[src/rtl/demux4_64b_stream.sv]
// ---------------------------------------------------------------------------
// demux4_64b_stream
//
// Routes 64-bit beats from one valid/ready upstream source to one of four
// downstream ports. The destination is taken from in_sel on a packet's first
// beat and held until that packet's last beat, so beats of one packet never
// interleave across ports. Each output port owns a one-entry holding register.
//
// Handshake (valid/ready on both sides): a transfer happens on a rising edge
// where valid and ready are both 1. A source must keep its payload stable
// while valid=1 and ready=0. Ready may depend combinationally on the payload
// and does not wait for valid.
//
// Ports
//   clk, reset  : clock; synchronous active-high reset
//   in_data     : upstream beat (DATA_W)
//   in_sel      : destination port, used on a packet's first beat only
//   in_last     : final beat of packet
//   in_valid    : upstream beat present
//   in_ready    : beat accepted this cycle (combinational)
//   out_data    : packed port data, port p at [p*DATA_W +: DATA_W]
//   out_last    : per-port last flag
//   out_valid   : per-port beat present
//   out_ready   : per-port downstream accept
//   busy        : a packet is locked (state IN_PKT); doubles as FSM state view
//   cur_sel     : locked destination, meaningful while busy=1
//   pkt_cnt     : packed per-port completed-packet counters, CNT_W each
// ---------------------------------------------------------------------------
module demux4_64b_stream #(
    parameter int DATA_W = 64,
    parameter int CNT_W  = 16
) (
    input  logic                  clk,
    input  logic                  reset,
    input  logic [DATA_W-1:0]     in_data,
    input  logic [1:0]            in_sel,
    input  logic                  in_last,
    input  logic                  in_valid,
    output logic                  in_ready,
    output logic [4*DATA_W-1:0]   out_data,
    output logic [3:0]            out_last,
    output logic [3:0]            out_valid,
    input  logic [3:0]            out_ready,
    output logic                  busy,
    output logic [1:0]            cur_sel,
    output logic [4*CNT_W-1:0]    pkt_cnt
);

    localparam logic [0:0] S_IDLE   = 1'b0;
    localparam logic [0:0] S_IN_PKT = 1'b1;

    logic [0:0]          r_state;
    logic [1:0]          r_lock_sel;
    logic [4*DATA_W-1:0] r_out_data;
    logic [3:0]          r_out_last;
    logic [3:0]          r_out_valid;
    logic [4*CNT_W-1:0]  r_pkt_cnt;

    logic [1:0]          w_dest;
    logic                w_ready;
    logic                w_accept;

    // Mid-packet the locked port wins; in_sel only matters on a first beat.
    assign w_dest   = (r_state == S_IN_PKT) ? r_lock_sel : in_sel;
    // The destination slot is free if empty or being drained this edge.
    assign w_ready  = ~r_out_valid[w_dest] | out_ready[w_dest];
    assign w_accept = in_valid & w_ready;

    always_ff @(posedge clk) begin
        if (reset) begin
            r_state     <= S_IDLE;
            r_lock_sel  <= 2'd0;
            r_out_data  <= '0;
            r_out_last  <= '0;
            r_out_valid <= '0;
            r_pkt_cnt   <= '0;
        end else begin
            if (w_accept) begin
                case (r_state)
                    S_IDLE: begin
                        // A single-beat packet never enters IN_PKT.
                        if (!in_last) begin
                            r_state    <= S_IN_PKT;
                            r_lock_sel <= in_sel;
                        end
                    end
                    default: begin
                        if (in_last) begin
                            r_state <= S_IDLE;
                        end
                    end
                endcase
            end

            for (int p = 0; p < 4; p++) begin
                if (w_accept && (w_dest == 2'(p))) begin
                    // A load overrides a same-cycle drain: new beat replaces old.
                    r_out_data[p*DATA_W +: DATA_W] <= in_data;
                    r_out_last[p]                  <= in_last;
                    r_out_valid[p]                 <= 1'b1;
                    if (in_last) begin
                        r_pkt_cnt[p*CNT_W +: CNT_W] <= r_pkt_cnt[p*CNT_W +: CNT_W]
                                                       + {{(CNT_W-1){1'b0}}, 1'b1};
                    end
                end else if (r_out_valid[p] && out_ready[p]) begin
                    r_out_valid[p] <= 1'b0;
                end
            end
        end
    end

    assign in_ready  = w_ready;
    assign out_data  = r_out_data;
    assign out_last  = r_out_last;
    assign out_valid = r_out_valid;
    assign busy      = (r_state == S_IN_PKT);
    assign cur_sel   = r_lock_sel;
    assign pkt_cnt   = r_pkt_cnt;

endmodule

[config.mk]
export PLATFORM = asap7
export DESIGN_NAME = demux4_64b_stream
export DESIGN_NICKNAME = d
export VERILOG_FILES = /design/src/rtl/demux4_64b_stream.sv
export SDC_FILE = /design/constraint.sdc
export NUM_CORES = 1
export LEC_CHECK = 0
export ABC_AREA = 0
export ABC_CLOCK_PERIOD_IN_PS = 342
export BUFFER_PORTS_ARGS = -buffer_cell BUFx2_ASAP7_75t_R
export CAP_MARGIN = 0
export CORE_ASPECT_RATIO = 1.75
export CORE_MARGIN = 1
export CORE_UTILIZATION = 49
export CORNER = TC
export DETAILED_ROUTE_END_ITERATION = 10
export MAX_ROUTING_LAYER = M5
export PLACE_DENSITY = 0.78
export SLEW_MARGIN = 20
export SYNTH_ARGS = -nofsm -noshare
export SYNTH_HDL_FRONTEND = slang
export SYNTH_SLANG_ARGS = --single-unit
[constraint.sdc]
# times in ps, capacitances in fF
create_clock -name clk -period 342 [get_ports clk]
set_clock_uncertainty 15 [all_clocks]
set_input_delay 68.4 -clock clk [delete_from_list [all_inputs] [get_ports clk]]
set_output_delay 68.4 -clock clk [all_outputs]
set_load 1 [all_outputs]
* Yosys cells after proc, flatten, opt, wreduce, memory -nomap -nowiden
Cells that the tools add are included.
** Word-level totals
- Output and inout port bits :: 332
- Word-level logic and storage cells :: 63
- Bits of input ports :: 74
- Register bits :: 331
** Cells by class
- Bitwise gates (word level) :: 5
- Muxes and demuxes :: 14
- Equality and inequality tests :: 3
- Reductions and logical operators :: 18
- $lt $le $gt $ge :: 1
- $add $sub $neg :: 4
** Operators with widths (count)
- adder 16 x 1 -> 16 bit, second input constant :: 4
- two-way mux 1 bit :: 11
- logical AND 1 bit :: 8
- AND reduction 2 bit :: 4
- nonzero test 2 bit :: 4
- binary-select mux 1 bit (select 2 bit) :: 2
- == test 2 bit, second input constant :: 2
- less-than comparator 2 x 3 -> 1 bit, second input constant :: 1
- inverter 1 bit :: 3
- AND reduction 3 bit :: 1
- == test 2 x 1 -> 1 bit, second input constant :: 1
- logical NOT 2 bit :: 1
- two-way mux 2 bit :: 1
- bitwise AND 1 bit :: 1
- OR 1 bit :: 1

* Logic depth before layout (Yosys ltp)
Gate-level depths: netlist of run 1.
- Depth after elaboration :: 8
- Depth in mapped cells :: 10
- Depth with buffers taken out :: 8

* Worst setup path after synthesis of run 1
No wires, ideal clock.
- Path type :: register to register
- Start point :: register r_pkt_cnt[48], in the netlist pkt_cnt[48]
- End point :: register r_pkt_cnt[63], in the netlist pkt_cnt[63]
- Library setup time :: 14.9 ps
- Cell stages (with the launch flop) :: 9
- Arrival time :: 351.3 ps
- Slack :: -39.2 ps
- Path buffers :: 1
- Data required time :: 312.1 ps
- Clock period less this slack :: 381.2 ps
- Cell sequence :: DFFHQNx1 > BUFx6f > OR4x1 > OR3x1 > OR5x1 > OR3x1 > OR5x1 > XNOR2x1 > AND2x4
** On the way
- Word-level cells in the longest chain between the ends :: 1
** RTL lines
- start, declared :: line 57 : logic [4*CNT_W-1:0] r_pkt_cnt;
- start signal, assigned by index :: line 102 : r_pkt_cnt[p*CNT_W +: CNT_W] <= r_pkt_cnt[p*CNT_W +: CNT_W]
- adder 16 x 1 -> 16 bit :: line 103 : + {{(CNT_W-1){1'b0}}, 1'b1};
Every way passes these cells.
A chain may end at the register's enable or synchronous reset.

* Worst setup path in the final report of run 1
- Start point :: register r_state, in the netlist busy
- End point :: output in_ready
** On the way
- Word-level cells in the longest chain between the ends :: 5
- Elaborated cells on any way between the ends :: 7
- Classes of those cells :: mux: 5; bitwise: 2
** RTL lines
- start, declared :: line 52 : logic [0:0] r_state;
- start signal, assigned :: line 71 : r_state <= S_IDLE;
- start signal, assigned :: line 83 : r_state <= S_IN_PKT;
- start signal, assigned :: line 89 : r_state <= S_IDLE;
- two-way mux 2 bit (*) :: line 64 : assign w_dest = (r_state == S_IN_PKT) ? r_lock_sel : in_sel;
- binary-select mux 1 bit (select 2 bit) :: line 66 : assign w_ready = ~r_out_valid[w_dest] | out_ready[w_dest];
- two-way mux 1 bit (implied by the code) :: line 66
- inverter 1 bit :: line 66
- OR 1 bit (*) :: line 66
- end, declared :: line 39 : output logic in_ready,
Mark *: on every way between the ends. The rest lies on a longest branch, timed or not. The select of a mux whose other input is x is not followed.

==> impl_metrics.tcl, run 1 <==
set metrics [dict create \
    power_w 0.002618 \
    grt_max_degree 66 \
    ir_worst_vdd_uv 7484 \
    final_cell_mix "BUFx2 (469), INVx1 (336), DFFHQNx1 (330)" \
    leakagePower_nw 289.8 \
    viasPerCell 7.307 \
    ys_ff_latch 331 \
    clock_latency_ps 88 \
    grt-ovfl-total 0 \
    layout_commonest_cell "BUFx2" \
    final.setup.worst_slack_ps -64.29 \
    busiest_layer "M2" \
    yosys_warnings 1 \
    hp-class "in -> reg" \
    ios 406 \
    min_from "in_data[50]" \
    routed_wl_um 5850 \
    ys_types 28 \
    synth_flop_cell "DFFHQNx1" \
    synth_area_leaders "DFFHQNx1 (48%), OA211x2 (15%), INVx1 (7.3%)" \
    root_buffer "BUFx8" \
    crit_path_start_kind "flip-flop" \
    syn_nets 1653 \
    regToRegEndpoint "pkt_cnt[39]" \
    area_delta_synth_final_pct 31.38 \
    nFillCells 1906 \
    fp-row-count 99 \
    synth.avg_cell_area_um2 0.1286 \
    slowest_stage "DFFHQNx2" \
    place_congestion 0.6231 \
    min_path_cells 2 \
    die_h_um 28.93 \
    fin_nets 2164 \
    n_antenna_cell 0 \
    rr_startpoint "busy" \
    tightest_slew_ps 236.1 \
    slew_headroom_pct 26.22 \
    critPathMaxStageDelay_ps 71 \
    path_clk_slew_ps 18 \
    numPortBuffers 405 \
    cts.sinks 331 \
    hold_end "out_data[114]" \
    grt_use_m2_pct 27.47 \
    endpoint_kind "output pin" \
    synthArstFlopShare_pct 0 \
    dp_hpwl_um 3846 \
    wire_per_inst_um 2.545 \
    vias 16800 \
    finalCritPeriodShare_pct 118.8 \
    h-tree-depth 1 \
    crit_type "reg -> out" \
    cellPowerDensity_mw_per_mm2 9812 \
    critical_path_arrival_ps 323 \
    ant_nets 0 \
    status "complete, but fails checks" \
    cts_buffer_depth 3 \
    grt_util_m4_pct 3.778 \
    synth_cells 1579 \
    cp_common_cell "BUFx3" \
    path_max_fanout 4 \
    synth_top_area_share_pct 47.53 \
    cp.required_ps 259 \
    grt_pass1_wl_um 8223 \
    reg2reg_depth 12 \
    cts_inserted_buffers 17 \
    reg2reg_slack_ps -41 \
    cts_tree "built" \
    drive_gt1_share_pct 55.21 \
    maxSlewViolCount 0 \
    dr.pass1.iters 4 \
    failed_checks "negative setup slack" \
    period_needed_ps 406.3 \
    yosysSeqAreaShare_pct 47.53 \
    finalHoldViolations 0 \
    setup_viol 303 \
    dieWidth_um 17.39 \
    grtUsageTotal_pct 16.49 \
    drc_errors 0 \
    use_m3_pct 26.94 \
    start_util_pct 49.54 \
    drv_cap 0 \
    die_area_um2 503.0 \
    synth_area_um2 203.1 \
    coreArea_um2 409.9 \
    grt_pass1_vias 15010 \
    drtIter0Drc 334 \
    synth_top_area_cell "DFFHQNx1" \
    crit_path_cell_trace "BUFx6f -> NAND2x2 -> AND2x2 -> BUFx3 -> OA21x2 -> OAI21x1 -> INVx1 -> BUFx3" \
    max_freq_ghz 2.461 \
    rsz0062_at_grt "yes" \
    fin_setup_tns_ps -4919 \
]
## registers in the layout (all words and copies together), names as in the netlist
register,flops
busy,1
cur_sel,2
out_last,4
pkt_cnt,64
out_data,256
out_valid,4
## worst max-delay path: cells and delay by family (launching register included)
family	cells	cell delay (ps)
buffers and inverters	4	85
DFF	1	71
AOI/OAI and AO/OA	2	40
and+or+nand+nor	2	39
## layer usage
layer / wire, um / vias to the layer above
M7: 0 / -
M6: 0 / 0
M5: 236 / 0
M4: 744 / 215
M3: 2940 / 1338
M2: 1929 / 8995
M1: - / 6250
## layout make-up
class	count	area (um2)	share of cell area [%]
inverters	339	14.92	5.590
clock inverters	5	0.6415	0.2405
repair buffers	621	57.66	21.61
clock buffers	25	6.167	2.312
well taps	198	5.774	2.164
multi-input cells	780	85.10	31.90
flip-flops and latches	331	96.53	36.18
## timing repair
| item | 4_1_cts | 5_1_grt |
|---|---|---|
| gates resized for setup | 65 | 143 |
| hold buffers | 46 | 16 |
| gates cloned | 14 | 23 |
| setup buffers | 22 | 20 |
| setup endpoints to repair | 121 | 222 |
| endpoints found under the hold margin | 46 | 16 |
| pin swaps | 50 | 68 |
## synth_stat cells, types with 4 or more instances
master,n
AOI21x1,4
NAND2x1,83
XNOR2x2,21
DFFHQNx1,331
AOI211x1,5
OA21x2,11
NOR2x1,15
BUFx2,127
OA211x2,261
AND4x1,8
AO21x1,6
OR3x1,32
INVx1,338
OR5x1,71
AND5x1,4
OR4x1,30
AND2x2,26
OAI21x1,22
OR2x2,134
AND3x1,39
## how the worst max path moves through the flow
stage / from / to / slack, ps / cells past startpoint
final: busy / in_ready / -64 / 8
after global placement: pkt_cnt[4] / pkt_cnt[13] / -18 / 8
after floorplan: pkt_cnt[0] / pkt_cnt[15] / -32 / 8
after CTS: busy / in_ready / -60 / 8
after global routing: busy / in_ready / -72 / 8
after detailed placement: pkt_cnt[4] / pkt_cnt[15] / -18 / 7
## cells by family after synthesis
family | count (synthesis) | synth area share (%)
flip-flops | 331 | 47.53
AO/OA/AOI/OAI | 311 | 17.96
AND/OR/NAND/NOR | 446 | 20.70
buffers and inverters | 468 | 11.98
XOR/XNOR | 23 | 1.831
## metrics by stage
step,utilization [%],instances,area [um2],hold slack [ps],setup slack [ps]
final,65.08,2299,266.8,4.431,-64.29
after CTS,61.99,2243,254.1,0.04305,-60.40
after global placement,57.90,2131,237.3,48.65,-18.32
after detailed placement,57.90,2131,237.3,47.93,-17.75
after floorplan,-,1579,203.1,45.12,-31.73
after global routing,65.08,2299,266.8,-0.2874,-71.52
## power by group
part	internal [W]	total [W]	switching [W]	leakage [nW]
clock network	0.000387	0.000792	0.000405	10.3
logic	0.000282	0.000532	0.000250	206
registers	0.00126	0.00129	0.0000346	73.6
total	0.00193	0.00262	0.000689	290
Power figures use the tool's default switching activity.
==> run 2: changes to the inputs <==
- SKIP_LAST_GASP: not set -> 1
==> impl_metrics.tcl, run 2 (synthesis results as in run 1) <==
set metrics [dict create \
    status "complete, but fails checks" \
    coreArea_um2 409.9 \
    crit_type "reg -> out" \
    use_m3_pct 26.92 \
    fp-row-count 99 \
    root_buffer "BUFx8" \
    drc_errors 0 \
    ios 406 \
    final.setup.worst_slack_ps -64.55 \
    cp.required_ps 259 \
    tightest_slew_ps 229.4 \
    grt_pass1_vias 15010 \
    finalHoldViolations 0 \
    ant_nets 0 \
    whs_ps 4.337 \
    dr.pass1.iters 4 \
    min_from "in_data[50]" \
    comb_power_share_pct 20.3 \
    fin_setup_tns_ps -5285 \
    cp-startpoint "busy" \
    cts.sinks 331 \
    nFillCells 1911 \
    grt_use_m2_pct 27.56 \
    routed_wl_um 5865 \
    rr_startpoint "busy" \
    fin_nets 2167 \
    final_cell_mix "BUFx2 (470), INVx1 (336), DFFHQNx1 (330)" \
    cellPowerDensity_mw_per_mm2 9813 \
    h-tree-depth 1 \
    wire_per_inst_um 2.548 \
    start_util_pct 49.54 \
    failed_checks "negative setup slack" \
    grt_util_m4_pct 3.778 \
    grtUsageTotal_pct 16.51 \
    drtIter0Drc 370 \
    cts_tree "built" \
    setup_viol 286 \
    path_max_fanout 4 \
    rsz0062_at_grt "yes" \
    drive_gt1_share_pct 55.18 \
    place_congestion 0.6231 \
    dp_hpwl_um 3846 \
    slew_headroom_pct 28.31 \
    power.share.switching_pct 26.34 \
    cts_inserted_buffers 17 \
    die_h_um 28.93 \
    endpoint_kind "output pin" \
    die_area_um2 503.0 \
    crit_path_start_kind "flip-flop" \
    layout_commonest_cell "BUFx2" \
    grt-ovfl-total 0 \
    area_delta_synth_final_pct 31.28 \
    numPortBuffers 405 \
    p_int_w 0.001927 \
    hp-class "in -> reg" \
    critical_path_arrival_ps 323 \
    n_antenna_cell 0 \
    largest_reg_flops 256 \
    grt_max_degree 66 \
    clock_latency_ps 88 \
    busiest_layer "M2" \
    dieWidth_um 17.39 \
    finalCritPeriodShare_pct 118.9 \
    maxSlewViolCount 0 \
    cts_buffer_depth 3 \
    ir_worst_vdd_uv 7470 \
    seq_power_share_pct 49.4 \
    viasPerCell 7.289 \
    vias 16780 \
    max_freq_ghz 2.460 \
    period_needed_ps 406.6 \
    drv_cap 0 \
    leakagePower_nw 289.3 \
    power.switching_w 0.0006890 \
    clock_power_share_pct 30.3 \
    path_clk_slew_ps 18 \
    grt_pass1_wl_um 8229 \
]
==> run 2: cell count changes in the layout (fill, tap and decap cells not counted), sizes merged <==
cell	change
BUF	+3
==> run 2: metal layers <==
layer  vias up  routed length (um)
M1        6256                   -
M2        8984                1951
M6           0                   0
M7           -                   0
M5           0                 239
M3        1308                2952
M4         232                 722
==> run 2: through the flow <==
stage	util (%)	total power (W)	cell area (um2)	std cells	setup slack, ps
after CTS	61.90	0.002550	253.7	2243	-60.40
final	65.03	0.002616	266.6	2302	-64.55
after global placement	57.90	0.001751	237.3	2131	-18.32
after floorplan	-	0.001602	203.1	1579	-31.73
after global routing	65.03	0.002664	266.6	2302	-71.72
after detailed placement	57.90	0.001756	237.3	2131	-17.75
==> run 2: power by group through the flow <==
stage          Clock [W]  Combinational [W]  Sequential [W]
6_report        0.000792           0.000531         0.00129
5_1_grt         0.000820           0.000551         0.00129
4_1_cts         0.000791           0.000467         0.00129
3_5_place_dp           0           0.000423         0.00133
3_3_place_gp           0           0.000419         0.00133
2_1_floorplan          0           0.000274         0.00133
==> run 2: cell type report <==
type | count | area, um2 | area share, %
clock inverters | 5 | 0.6415 | 0.2406
multi-input cells | 780 | 84.99 | 31.88
inverters | 339 | 14.92 | 5.595
well taps | 198 | 5.774 | 2.166
flip-flops and latches | 331 | 96.53 | 36.21
repair buffers | 624 | 57.56 | 21.59
clock buffers | 25 | 6.167 | 2.313
==> run 2: final timing paths <==
check | endpoint | cells past startpoint | slack (ps)
worst max-delay path | in_ready | 8 | -65
worst min-delay path | out_data[114] | 2 | 4
worst max register to register | pkt_cnt[39] | 12 | -40
worst min register to register | pkt_cnt[30] | 1 | 49
==> run 2: timing repair <==
item,in CTS,in global routing
pin swaps,22,74
gates cloned,14,23
endpoints found under the hold margin,46,16
setup buffers,22,23
setup endpoints to repair,121,231
resized for setup,58,139
hold buffers,46,16
==> run 2: worst max-delay path: stages (launching register included) <==
cell      delay (ps)
DFFHQNx2          71
BUFx6f            27
NAND2x2           15
AND2x2            24
BUFx3             21
OA21x2            26
OAI21x1           13
INVx1             17
BUFx3             20
==> run 3: changes to the inputs <==
- CTS_BUF_LIST: not set -> BUFx16f_ASAP7_75t_R
==> impl_metrics.tcl, run 3 (synthesis results as in run 1) <==
set metrics [dict create \
    status "complete, but fails checks" \
    failed_checks "negative setup slack" \
    place_congestion 0.6231 \
    routed_wl_um 5880 \
    tightest_slew_ps 247.1 \
    dieWidth_um 17.39 \
    setup_viol 295 \
    min_from "out_ready[1]" \
    area_delta_synth_final_pct 29.91 \
    dr_wl_m3_um 2965 \
    cts.sinks 331 \
    finalCritPeriodShare_pct 115.2 \
    die_h_um 28.93 \
    h-tree-depth 1 \
    cts_buffer_depth 3 \
    leakagePower_nw 289.3 \
    ios 406 \
    final_util_pct 64.35 \
    drive_gt1_share_pct 54.05 \
    wl_m2_um 1969 \
    whs_ps 12.31 \
    cts_tree "built" \
    cp.required_ps 259 \
    fin_nets 2113 \
    grt_pass1_vias 14770 \
    fin_setup_tns_ps -5024 \
    rr_startpoint "busy" \
    slowest_stage "DFFHQNx2" \
    largest_reg_flops 256 \
    regToRegEndpoint "pkt_cnt[39]" \
    crit_path_start_kind "flip-flop" \
    reg2reg_slack_ps -39 \
    endpoint_kind "output pin" \
    die_area_um2 503.0 \
    grt_pass1_wl_um 8129 \
    slew_headroom_pct 22.77 \
    dr_wl_m4_um 708 \
    dp_hpwl_um 3846 \
    vias 16660 \
    hold_end "out_valid[1]" \
    dp.cells 2131 \
    critPathMaxStageDelay_ps 71 \
    instances_no_fill 2248 \
    ant_nets 0 \
    layout_commonest_cell "BUFx2" \
    cts_inserted_buffers 17 \
    drc_errors 0 \
    ir_worst_vdd_uv 7576 \
    path_clk_slew_ps 17 \
    final_cell_mix "BUFx2 (405), INVx1 (339), DFFHQNx1 (330)" \
    final.setup.worst_slack_ps -51.91 \
    crit_type "reg -> out" \
    grt_max_degree 66 \
    viasPerCell 7.413 \
    finalHoldViolations 0 \
    root_buffer "BUFx16f" \
    critical_path_arrival_ps 311 \
    start_util_pct 49.54 \
    hp-class "in -> reg" \
    min_path_cells 3 \
    reg2reg_depth 12 \
    period_needed_ps 393.9 \
    crit_path_cell_trace "BUFx6f -> AND2x4 -> AO21x1 -> BUFx3 -> OAI21x1 -> OAI21x1 -> INVx1 -> BUFx3" \
    path_max_fanout 3 \
    crit_family "buffers and inverters" \
    rsz0062_at_grt "yes" \
    power_w 0.002594 \
    drtIter0Drc 418 \
    grtUsageTotal_pct 16.32 \
    n_antenna_cell 0 \
    fp-row-count 99 \
    cellPowerDensity_mw_per_mm2 9835 \
    numPortBuffers 405 \
    cts-hold-fix-buffers 0 \
    critPathBufInv 4 \
    drv_cap 0 \
    clock_latency_ps 73 \
    max_freq_ghz 2.539 \
    wire_per_inst_um 2.616 \
    coreArea_um2 409.9 \
    grt-ovfl-total 0 \
    maxSlewViolCount 0 \
    dr.pass1.iters 4 \
]
[run 3: changes by cell type in the layout (fill, tap and decap cells not counted), moves of 4 or more]
cell     before  now
BUFx10        6    0
BUFx12f      39   45
BUFx2       470  405
BUFx6f       45   50
INVx2         1    6
NAND2x1      43   39
NAND2x2      40   44
[run 3: per-stage QoR]
stage | setup WS, ps | instance area, um2
2_1_floorplan | -31.73 | 203.1
3_3_place_gp | -18.32 | 237.3
3_5_place_dp | -17.75 | 237.3
4_1_cts | -46.14 | 249.9
5_1_grt | -58.35 | 263.8
6_report | -51.91 | 263.8
[run 3: power by group]
part	internal (W)	switching, W	total, W	leakage (nW)
combinational	0.000280	0.000249	0.000529	206
sequential	0.00126	0.0000346	0.00129	73.6
clock	0.000362	0.000409	0.000771	9.90
total	0.00190	0.000693	0.00259	289
[run 3: repair_timing]
| item | CTS | global route |
|---|---|---|
| endpoints found under the setup margin | 121 | 245 |
| gates cloned | 14 | 28 |
| pin swaps | 20 | 84 |
| gates resized for setup | 51 | 178 |
| setup buffers | 24 | 28 |
[run 3: final cells by class]
type,instances,area (um2)
clock buffers,17,5.453
clock inverters,13,1.064
fillers,1972,146.1
inverters,339,14.92
multi-input cells,780,85.22
flip-flops and latches,331,96.53
well taps,198,5.774
repair buffers,570,54.85
[run 3: tightest hold or removal path, cell delays in order]
cell    delay (ps)
BUFx2           15
OA21x2          20
NOR2x1           8
[run 3: routing by layer]
metal | track usage [%] | share of wire, % | up-vias
M3 | 26.55 | 50 | 1359
M4 | 3.793 | 12 | 239
M6 | - | 0 | 0
M1 | - | - | 6148
M5 | 3.279 | 4.0 | 0
M2 | 27.24 | 33 | 8918
M7 | - | 0 | -
[run 3: worst max-delay path by stage]
stage,start,to,depth (start not counted)
floorplan,pkt_cnt[0],pkt_cnt[15],8
global placement,pkt_cnt[4],pkt_cnt[13],8
detailed placement,pkt_cnt[4],pkt_cnt[15],7
CTS,busy,in_ready,8
global route,busy,in_ready,8
finish,busy,in_ready,8
